$ cat src/rtl/led_dimmer_ctrl.sv
// LED dimmer controller: classifies button presses as short (toggle) or long (ramp), drives PWM.
// Optional build macro LED_DIMMER_GAMMA_EN selects a quadratic duty curve instead of linear.
module led_dimmer_ctrl #(
    parameter int W          = 8,
    parameter int LONG_PRESS = 25_000_000,
    parameter int RAMP_DIV   = 100_000,
    parameter int MIN_LEVEL  = 8,
    parameter int INIT_LEVEL = 128
) (
    input  logic         clk,
    input  logic         rst,
    input  logic         rise,
    input  logic         fall,
    output logic         pwm,
    output logic         led_on,
    output logic [W-1:0] level,
    output logic         ramping
);

    // state   | meaning
    // IDLE    | waiting for a press
    // PRESSED | button held, timing the press
    // RAMP    | long press in progress, stepping brightness

    localparam int PCW = (LONG_PRESS > 1) ? $clog2(LONG_PRESS) : 1;
    localparam int RCW = (RAMP_DIV > 1) ? $clog2(RAMP_DIV) : 1;

    localparam logic [PCW-1:0] PRESS_LAST = PCW'(LONG_PRESS - 1);
    localparam logic [RCW-1:0] RAMP_LAST  = RCW'(RAMP_DIV - 1);
    localparam logic [W-1:0]   LEVEL_MAX  = '1;
    localparam logic [W-1:0]   LEVEL_MIN  = W'(MIN_LEVEL);
    localparam logic [W-1:0]   LEVEL_INIT = W'(INIT_LEVEL);

    typedef enum logic [1:0] {
        IDLE    = 2'd0,
        PRESSED = 2'd1,
        RAMP    = 2'd2
    } state_t;

    state_t         state, state_nxt;
    logic [PCW-1:0] press_cnt, press_cnt_nxt;
    logic [RCW-1:0] ramp_cnt, ramp_cnt_nxt;
    logic [W-1:0]   level_nxt;
    logic           led_on_nxt;
    logic           ramping_nxt;
    logic           dir_up, dir_up_nxt;
    logic           rise_ok, fall_ok;

    logic [W-1:0]   pwm_cnt;
    logic [W-1:0]   duty;

    // A simultaneous rise and fall is a glitch and neither edge counts.
    assign rise_ok = rise & ~fall;
    assign fall_ok = fall & ~rise;

    always_ff @(posedge clk) begin
        if (rst) begin
            state     <= IDLE;
            press_cnt <= '0;
            ramp_cnt  <= '0;
            level     <= LEVEL_INIT;
            led_on    <= 1'b0;
            ramping   <= 1'b0;
            dir_up    <= 1'b1;
        end else begin
            state     <= state_nxt;
            press_cnt <= press_cnt_nxt;
            ramp_cnt  <= ramp_cnt_nxt;
            level     <= level_nxt;
            led_on    <= led_on_nxt;
            ramping   <= ramping_nxt;
            dir_up    <= dir_up_nxt;
        end
    end

    always_comb begin
        state_nxt     = state;
        press_cnt_nxt = press_cnt;
        ramp_cnt_nxt  = ramp_cnt;
        level_nxt     = level;
        led_on_nxt    = led_on;
        ramping_nxt   = ramping;
        dir_up_nxt    = dir_up;

        case (state)
            IDLE: begin
                if (rise_ok) begin
                    state_nxt     = PRESSED;
                    press_cnt_nxt = '0;
                end
            end

            PRESSED: begin
                // Release on the very last count still counts as a short press.
                if (fall_ok) begin
                    led_on_nxt = ~led_on;
                    state_nxt  = IDLE;
                end else if (press_cnt == PRESS_LAST) begin
                    state_nxt    = RAMP;
                    led_on_nxt   = 1'b1;
                    ramp_cnt_nxt = '0;
                    ramping_nxt  = 1'b1;
                end else begin
                    press_cnt_nxt = press_cnt + 1'b1;
                end
            end

            RAMP: begin
                if (fall_ok) begin
                    state_nxt   = IDLE;
                    ramping_nxt = 1'b0;
                    dir_up_nxt  = ~dir_up;
                end else if (ramp_cnt == RAMP_LAST) begin
                    ramp_cnt_nxt = '0;
                    if (dir_up) begin
                        if (level != LEVEL_MAX) begin
                            level_nxt = level + 1'b1;
                        end
                    end else begin
                        if (level > LEVEL_MIN) begin
                            level_nxt = level - 1'b1;
                        end
                    end
                end else begin
                    ramp_cnt_nxt = ramp_cnt + 1'b1;
                end
            end

            default: begin
                state_nxt   = IDLE;
                ramping_nxt = 1'b0;
            end
        endcase
    end

`ifdef LED_DIMMER_GAMMA_EN
    // Quadratic curve: upper half of the 2W-bit square of the level.
    assign duty = W'(({{W{1'b0}}, level} * {{W{1'b0}}, level}) >> W);
`else
    assign duty = level;
`endif

    always_ff @(posedge clk) begin
        if (rst) begin
            pwm_cnt <= '0;
            pwm     <= 1'b0;
        end else begin
            pwm_cnt <= pwm_cnt + 1'b1;
            pwm     <= led_on && (pwm_cnt < duty);
        end
    end

endmodule

$ cat config.mk
export PLATFORM = asap7
export DESIGN_NAME = led_dimmer_ctrl
export DESIGN_NICKNAME = d
export VERILOG_FILES = /design/src/rtl/led_dimmer_ctrl.sv
export SDC_FILE = /design/constraint.sdc
export NUM_CORES = 1
export LEC_CHECK = 0
export BUFFER_PORTS_ARGS = -buffer_cell BUFx2_ASAP7_75t_R
export CAP_MARGIN = 5
export CORE_ASPECT_RATIO = 1.75
export CORE_MARGIN = 2
export CORE_UTILIZATION = 45
export CORNER = BC
export DETAILED_ROUTE_END_ITERATION = 7
export GPL_TIMING_DRIVEN = 0
export PLACE_DENSITY = 0.67
export SYNTH_ARGS = -nofsm -noshare
export SYNTH_HDL_FRONTEND = slang
export SYNTH_SLANG_ARGS = --single-unit
$ cat constraint.sdc
# times in ps, capacitances in fF
create_clock -name clk -period 250 [get_ports clk]
set_clock_uncertainty 5 [all_clocks]
set_input_delay 50 -clock clk [delete_from_list [all_inputs] [get_ports clk]]
set_output_delay 50 -clock clk [all_outputs]
set_load 1 [all_outputs]
==> results of run 1 <==
-- critical path, delay by kind of cell (launching register included) --
family	cells	cell delay [ps]
buffers and inverters	3	48
flip-flops	1	44
AO/OA/AOI/OAI	2	28
AND/OR/NAND/NOR	4	115
-- Yosys cell counts, types with 3 or more instances --
master,number
AO32x1,4
XOR2x2,4
OR3x1,34
AOI211x1,6
AND4x1,8
NOR2x1,18
AO21x1,20
AND3x1,25
OA21x2,19
BUFx6f,3
BUFx2,17
AND2x2,15
NAND2x1,16
OAI21x1,26
INVx1,47
NOR3x1,6
OR5x1,13
DFFHQNx1,64
OR2x2,12
OAI22x1,3
AND5x1,7
AOI21x1,15
OR4x1,12
OA211x2,15
-- metrics by stage --
step | hold WS [ps] | setup slack, ps
finish | 26.6 | -3.14
global route | 24.4 | -4.83
CTS | 24.3 | -5.04
detailed placement | 34.6 | -18.9
global placement | 34.5 | -18.0
floorplan | 31.7 | -7.14
-- cell usage in the layout (no fill, tap or decap), drive strengths merged, types with 16 or more instances in the layout --
master	synthesis	final
BUF	23	82
DFFHQN	64	64
INV	47	48
OR3	35	35
OAI21	26	26
AND3	26	26
AO21	21	21
OA21	19	19
NOR2	18	18
NAND2	16	16
-- repair_timing --
action | CTS | global route
setup buffers | 7 | 22
pin swaps | 2 | 8
endpoints found under the setup margin | 38 | 23
gates resized for setup | 2 | 5
cloned | 0 | 2
hold buffers | 0 | 0
-- kinds of logic after synthesis --
group,count (synthesis),share of synthesized area (%)
and+or+nand+nor,170,30.1
buffers and inverters,70,7.74
DFF,64,34.4
AOI/OAI and AO/OA,118,25.3
xor gates and xnor gates,7,2.10
adders and majority gates,1,0.376
-- layout make-up --
class                   count  area [µm²]
plain buffers              23        2.17
clock buffers              15        1.76
clock inverters             1      0.0729
fillers                   667        54.3
inverters                  47        2.07
multi-input cells         296        31.4
flip-flops and latches     64        18.7
well taps                 106        3.09
repair buffers             44        3.85
-- registers in the layout, summed over array words and instances (netlist names) --
name,cells
dir_up,1
led_on,1
level,8
press_cnt,25
pwm,1
pwm_cnt,8
ramp_cnt,17
ramping,1
state,2
-- final timing paths --
path                                    from  slack, ps                         end
hold / removal                           rst         27  press_cnt[13]$_SDFFE_PP0P_
setup / recovery   press_cnt[0]$_SDFFE_PP0P_         -3    ramp_cnt[3]$_SDFFE_PP0P_
hold reg to reg   press_cnt[11]$_SDFFE_PP0P_         35  press_cnt[11]$_SDFFE_PP0P_
setup reg to reg   press_cnt[0]$_SDFFE_PP0P_         -3    ramp_cnt[3]$_SDFFE_PP0P_
-- power groups by stage --
stage / combinational, µW / clock (µW) / sequential [µW]
detailed placement: 47.4 / 0 / 406
floorplan: 39.9 / 0 / 405
CTS: 48.7 / 315 / 392
global placement: 47.1 / 0 / 406
global route: 56.4 / 329 / 391
finish: 54.2 / 316 / 391
-- routing by layer --
layer  routed length, µm  up-vias  share of wire (%)
M1                     -     1665                  -
M2                   375     2292                 33
M3                   667      178                 59
M4                    60       27                5.3
M5                    28        0                2.5
M6                     0        0                  0
M7                     0        -                  0
==> results.toml, run 1 <==
[timing]
rsz0062_at_grt = "true"
fin_tns_setup_ps = -5.60
fin_crit_sh_pct = 101
drv_slew = 0
min_period_ps = 253
fmax_mhz = 3950
relSlewSlack_pct = 82.0
fin_ws_ps = -3.14
worst_slew_pin_slew_ps = 57.6
timing_hold_violations_final = 0
setup_viol = 4

[setup_path]
critPathLaunchType = "flop"
path_cells = "OR4x1 -> BUFx6f -> OR4x1 -> OR5x1 -> AO21x1 -> BUFx6f -> BUFx12f -> OAI21x1 -> AND3x2"
path_max_fanout = 9
critical_path.max_stage_delay_ps = 44
crit_path_end_kind = "flop"
r2r_cells = 9
required_ps = 284
slowest_stage = "DFFHQNx2"
crit_type = "reg -> reg"
worstPathArrival_ps = 287

[route]
drt_wl_total_mm = 1.13
wl_per_cell_um = 1.90
vias = 4162
drcViolationCount = 0
drtPass1Iterations = 3
drtIter0Drc = 112
via_per_inst = 6.98
antenna_left = 0

[cells_and_area]
nNetsFinal = 490
drive_gt1_share_pct = 33.5
final_cell_area_um2 = 63.1
diodes = 0
syn_to_final_growth_pct = 16.4
fin_util_pct = 53.8
fin_cells = 596

[power]
p_sw_share_pct = 23.6
p_int_uw = 581
clkPwrFrac_pct = 41.5
ir_drop_mv = 4.51
total_power_uw = 761
p_comb_share_pct = 7.1
p_seq_share_pct = 51.4
p_leak_uw = 0.0420
p_sw_uw = 180
power_density_mw_per_mm2 = 12100

[synth]
synth_top_flop_cell = "DFFHQNx1"
yosys_register_bits = 64
netlist_area_um2 = 54.3
async_flop_share_pct = 0
yosysTopAreaCellShare_pct = 34.4
synth_top_area_cell = "DFFHQNx1"
ys_seq_area_share_pct = 34.4
netlist_top_cells_area = "DFFHQNx1 (34%), OAI21x1 (5.6%), OR3x1 (5.5%)"
syn_inst = 430
synth_nets = 435
avgSynthCellArea_um2 = 0.126
ys_warn_count = 1
ys_types = 42

[placed_design]
dp.cells = 549
gp_congestion = 0.585
portBuffers = 13
dpl.hpwl_um = 816
postPlaceCellArea_um2 = 58.3

[global_routing]
grt_pass1_vias = 3799
grt_overflow = 0
grt_max_degree = 11
m4_usage_pct = 1.39
gr-usage-all-layers_pct = 5.97
grt_pass1_wl_mm = 1.79
busiest_layer = "M3"
grt_use_m3_pct = 14.0
use_m2_pct = 11.3

[clock_tree]
clk_pin_slew_ps = 16
cts_tree = "built"
clk_latency_ps = 47
cts.sinks = 64
clockBufferDepth = 2
htreeDepth = 3
root_buffer = "BUFx4"
cts_buffers = 9

[flow_run]
cap_viol_max_count = 0

[die]
core-area_um2 = 117
io_pins = 15
fp.dieArea_um2 = 228
die_w_um = 12.3
rows = 53
die_y_um = 18.5
start_util_pct = 46.2

[status]
violations = "setup timing"
status = "complete, but fails checks"

[worst_hold_path]
hold_class = "in -> reg"
hold_depth = 3
No activity file was read; power rests on OpenSTA's default activity.
==> inputs of run 2 (changes only) <==
Settings changed: CORE_UTILIZATION 45 to 56, PLACE_DENSITY 0.67 to 0.79, SLEW_MARGIN set to 20.
==> results.toml, run 2 (synthesis results as in run 1) <==
[placed_design]
portBuffers = 13
gp_congestion = 0.554
dpl.hpwl_um = 827

[cells_and_area]
ff_latch_area_um2 = 18.7
diodes = 0
nNetsFinal = 483
final_cell_mix = "DFFHQNx1 (60), INVx1 (46), OR3x1 (34), BUFx2 (31), OAI21x1 (26)"
final_common_cell = "DFFHQNx1"
num-fill-cells = 506
largestRegisters = "press_cnt: 25 flops, ramp_cnt: 17 flops"
syn_to_final_growth_pct = 15.6
regMostFlops = "press_cnt"
drive_gt1_share_pct = 32.4
largest_reg_flops = 25
multi_input_area_um2 = 31.4

[timing]
worst_slew_pin_slew_ps = 58.0
drv_slew = 0
setup_viol = 4
fmax_mhz = 3960
fin_tns_setup_ps = -3.59
rsz0062_at_grt = "true"
relSlewSlack_pct = 81.9
fin_ws_ps = -2.40
fin_crit_sh_pct = 101
min_period_ps = 252
hold_ws_ps = 27.2
timing_hold_violations_final = 0

[route]
via_per_inst = 7.31
drt_wl_total_mm = 1.11
vias = 4213
antenna_left = 0
drtPass1Iterations = 2
drcViolationCount = 0
wl_per_cell_um = 1.93
drtIter0Drc = 142

[setup_path]
crit_type = "reg -> reg"
critPathLaunchType = "flop"
worstPathArrival_ps = 286
critical_path.max_stage_delay_ps = 44
slowest_stage = "DFFHQNx2"
crit_family = "simple AND/OR/NAND/NOR gates"
path_max_fanout = 10
path_cells = "OR4x1 -> BUFx6f -> OR4x1 -> OR5x1 -> AO21x1 -> BUFx6f -> BUFx12f -> OAI21x1 -> AND3x2"
required_ps = 283
crit_path_end_kind = "flop"
cp_num_buf_inv = 3

[clock_tree]
ctsHoldBuffers = 0
clk_pin_slew_ps = 16
cts.sinks = 64
root_buffer = "BUFx4"
cts_buffers = 9
clk_latency_ps = 46
clockBufferDepth = 2
cts_tree = "built"
htreeDepth = 3

[worst_hold_path]
hold_class = "in -> reg"

[flow_run]
cap_viol_max_count = 0

[global_routing]
grt_overflow = 0
grt_max_degree = 12
gr-usage-all-layers_pct = 6.90
grt_pass1_wl_mm = 1.79
grt_pass1_vias = 3993

[status]
violations = "setup timing"
status = "complete, but fails checks"

[die]
core-area_um2 = 93.2
die_w_um = 11.4
start_util_pct = 58.2
die_y_um = 17.0
rows = 47
fp.dieArea_um2 = 195
io_pins = 15

[power]
power_density_mw_per_mm2 = 13400
ir_drop_mv = 3.69
p_leak_uw = 0.0418
[run 2: cell types whose count changed in the layout (fill, tap and decap cells not counted), sizes merged]
cell and change:
BUF -9, INV +1
[run 2: what timing repair did]
item / in CTS / in global routing
pin swaps: 5 / 11
setup endpoints to repair: 38 / 19
cloned: 0 / 1
setup buffers: 10 / 13
resized for setup: 2 / 3
[run 2: final cells by class]
type,instances,area share (%)
clock inverters,2,0.232
clock buffers,13,3.60
multi-input cells,296,50.1
inverters,47,3.30
plain buffers,23,3.56
well taps,94,4.37
repair buffers,37,5.02
flip-flops and latches,64,29.8
[run 2: routing by layer]
| layer | GRT usage, % | vias to the layer above | routed length, µm | share of wire, % |
|---|---|---|---|---|
| M2 | 11.6 | 2298 | 344 | 31 |
| M4 | 1.47 | 38 | 73 | 6.6 |
| M3 | 17.8 | 227 | 668 | 60 |
| M1 | - | 1650 | - | - |
| M5 | 1.84 | 0 | 22 | 2.0 |
| M7 | 0 | - | 0 | 0 |
| M6 | 0 | 0 | 0 | 0 |
[run 2: stage by stage]
| stage | worst slack, ps | area, µm² | cells | total power, µW | util, % |
|---|---|---|---|---|---|
| after floorplan | -7.14 | 54.3 | 430 | 445 | - |
| after global placement | -18.1 | 58.0 | 537 | 453 | 62.2 |
| after detailed placement | -19.9 | 58.0 | 537 | 453 | 62.2 |
| after CTS | -4.56 | 61.4 | 562 | 840 | 65.8 |
| after global routing | -4.57 | 62.7 | 576 | 856 | 67.3 |
| final | -2.40 | 62.7 | 576 | 842 | 67.3 |
[run 2: power breakdown]
part	switching [µW]	leakage, µW	internal [µW]
clock	149	0.00215	249
combinational	31.0	0.0290	20.9
sequential	3.27	0.0106	388
total	184	0.0418	658
[run 2: worst reg2reg max path: cells and delay by family (launching register included)]
family                 cells  stage delay [ps]
buffers and inverters      3               47
AO/OA/AOI/OAI              2               31
flip-flops                 1               44
AND/OR/NAND/NOR            4              117
[run 2: worst paths after layout]
kind                                      to                       start  slack (ps)  cells after the start
hold reg to reg   press_cnt[11]$_SDFFE_PP0P_  press_cnt[11]$_SDFFE_PP0P_          35                      1
setup / recovery    ramp_cnt[3]$_SDFFE_PP0P_   press_cnt[0]$_SDFFE_PP0P_          -2                      9
hold / removal    press_cnt[13]$_SDFFE_PP0P_                         rst          27                      3
setup reg to reg    ramp_cnt[3]$_SDFFE_PP0P_   press_cnt[0]$_SDFFE_PP0P_          -2                      9
==> inputs of run 3 (changes only) <==
Settings changed: PLACE_DENSITY 0.79 to unset, PLACE_DENSITY_LB_ADDON set to 0.12.
==> results.toml, run 3 (synthesis results as in run 1) <==
[timing]
min_period_ps = 247
fin_crit_sh_pct = 98.7
rsz0062_at_grt = "true"
fmax_mhz = 4050
relSlewSlack_pct = 82.1
drv_slew = 0
timing_hold_violations_final = 0
setup_viol = 0
worst_slew_pin_slew_ps = 57.4

[setup_path]
rrSetupSlack_ps = 3
crit_type = "reg -> reg"
r2r-start = "press_cnt[2]$_SDFFE_PP0P_"
critPathLaunchType = "flop"
slowest_stage = "DFFHQNx1"
worstPathArrival_ps = 280
critical_path.max_stage_delay_ps = 42
r2r_cells = 9
path_max_fanout = 10
worstReg2RegEnd = "ramp_cnt[3]$_SDFFE_PP0P_"
crit_path_end_kind = "flop"
required_ps = 283
path_cells = "OR4x1 -> BUFx6f -> OR4x1 -> OR5x1 -> AO21x1 -> BUFx6f -> BUFx12f -> OAI21x1 -> AND3x2"

[route]
top_layer_used = "M5"
drtPass1Iterations = 4
via_per_inst = 7.03
wl_m4_um = 66
drtIter0Drc = 104
drcViolationCount = 0
drt_wl_total_mm = 1.07
m3_length_um = 624
drt-m2-wl_um = 353
wl_per_cell_um = 1.85
vias = 4058
antenna_left = 0

[cells_and_area]
fin_cells = 577
final_common_cell = "DFFHQNx1"
num-fill-cells = 541
diodes = 0
drive_gt1_share_pct = 33.3
largestRegisters = "press_cnt: 25 flops, ramp_cnt: 17 flops"
nNetsFinal = 484
final_cell_mix = "DFFHQNx1 (58), INVx1 (46), OR3x1 (33), BUFx2 (30), OAI21x1 (26)"
syn_to_final_growth_pct = 14.7
final_cell_area_um2 = 62.2
largest_reg_flops = 25
regMostFlops = "press_cnt"

[worst_hold_path]
holdPathEnd = "press_cnt[13]$_SDFFE_PP0P_"
hold_class = "in -> reg"
min_from = "rst"
hold_depth = 3

[placed_design]
dpl.hpwl_um = 793
portBuffers = 13
gp_congestion = 0.569
postPlaceCellArea_um2 = 58.0
dp.cells = 537

[global_routing]
grt_max_degree = 11
gr-usage-all-layers_pct = 6.63
grt_overflow = 0
grt_pass1_vias = 3846
grt_pass1_wl_mm = 1.72

[clock_tree]
cts_tree = "built"
clockBufferDepth = 2
cts.sinks = 64
clk_latency_ps = 47
clk_pin_slew_ps = 16
ctsHoldBuffers = 0
cts_buffers = 9
root_buffer = "BUFx4"
htreeDepth = 3

[die]
io_pins = 15
core-area_um2 = 93.2
die_w_um = 11.4
fp.dieArea_um2 = 195
start_util_pct = 58.2
die_y_um = 17.0
rows = 47

[flow_run]
cap_viol_max_count = 0

[power]
p_leak_uw = 0.0413
power_density_mw_per_mm2 = 12100
ir_drop_mv = 4.10

[status]
status = "finished, final reports clean"
## run 3: metrics by stage
stage               setup slack (ps)  hold slack [ps]  TNS (ps)  util (%)  power (µW)
floorplan                      -7.14             31.7     -7.14         -         445
global placement               -18.9             34.2      -312      62.2         453
detailed placement             -20.1             35.5      -346      62.2         453
CTS                            -1.19             24.8     -1.19      65.3         752
global route                   -2.67             23.9     -2.98      66.8         770
finish                          3.32             25.8         0      66.8         756
## run 3: worst max path at each step
| stage | startpoint | endpoint | slack (ps) |
|---|---|---|---|
| after floorplan | press_cnt[0]$_SDFFE_PP0P_ | ramp_cnt[3]$_SDFFE_PP0P_ | -7 |
| after global placement | press_cnt[0]$_SDFFE_PP0P_ | ramp_cnt[3]$_SDFFE_PP0P_ | -19 |
| after detailed placement | press_cnt[0]$_SDFFE_PP0P_ | ramp_cnt[3]$_SDFFE_PP0P_ | -20 |
| after CTS | press_cnt[0]$_SDFFE_PP0P_ | ramp_cnt[3]$_SDFFE_PP0P_ | -1 |
| after global routing | press_cnt[2]$_SDFFE_PP0P_ | ramp_cnt[3]$_SDFFE_PP0P_ | -3 |
| final | press_cnt[2]$_SDFFE_PP0P_ | ramp_cnt[3]$_SDFFE_PP0P_ | 3 |
## run 3: layout make-up
class / count / area (µm²) / share of cell area, %
flip-flops and latches: 64 / 18.7 / 30.1
clock buffers: 14 / 1.74 / 2.79
repair buffers: 39 / 3.27 / 5.25
clock inverters: 1 / 0.0729 / 0.117
well taps: 94 / 2.74 / 4.40
multi-input cells: 296 / 31.4 / 50.5
plain buffers: 22 / 2.16 / 3.47
inverters: 47 / 2.07 / 3.33
## run 3: routing by layer
| metal | vias up | GRT usage (%) |
|---|---|---|
| M1 | 1653 | - |
| M2 | 2185 | 11.7 |
| M3 | 190 | 16.3 |
| M4 | 30 | 1.69 |
| M5 | 0 | 1.97 |
| M6 | 0 | 0 |
| M7 | - | 0 |
## run 3: critical path, delay by kind of cell (launching register included)
| family | cells | cell delay [ps] |
|---|---|---|
| flip-flops | 1 | 42 |
| AND/OR/NAND/NOR | 4 | 113 |
| AO/OA/AOI/OAI | 2 | 28 |
| buffers and inverters | 3 | 46 |
## run 3: timing repair
action / 4_1_cts / 5_1_grt
setup endpoints to repair: 39 / 19
endpoints found under the hold margin: 0 / 0
pin swaps: 4 / 3
setup buffers: 11 / 14
resized for setup: 6 / 3
gates cloned: 0 / 1
## run 3: power breakdown
group          total [µW]  switching (µW)  internal [µW]
Sequential            391            3.22            388
Clock                 312             142            170
Combinational        52.1            30.8           21.3
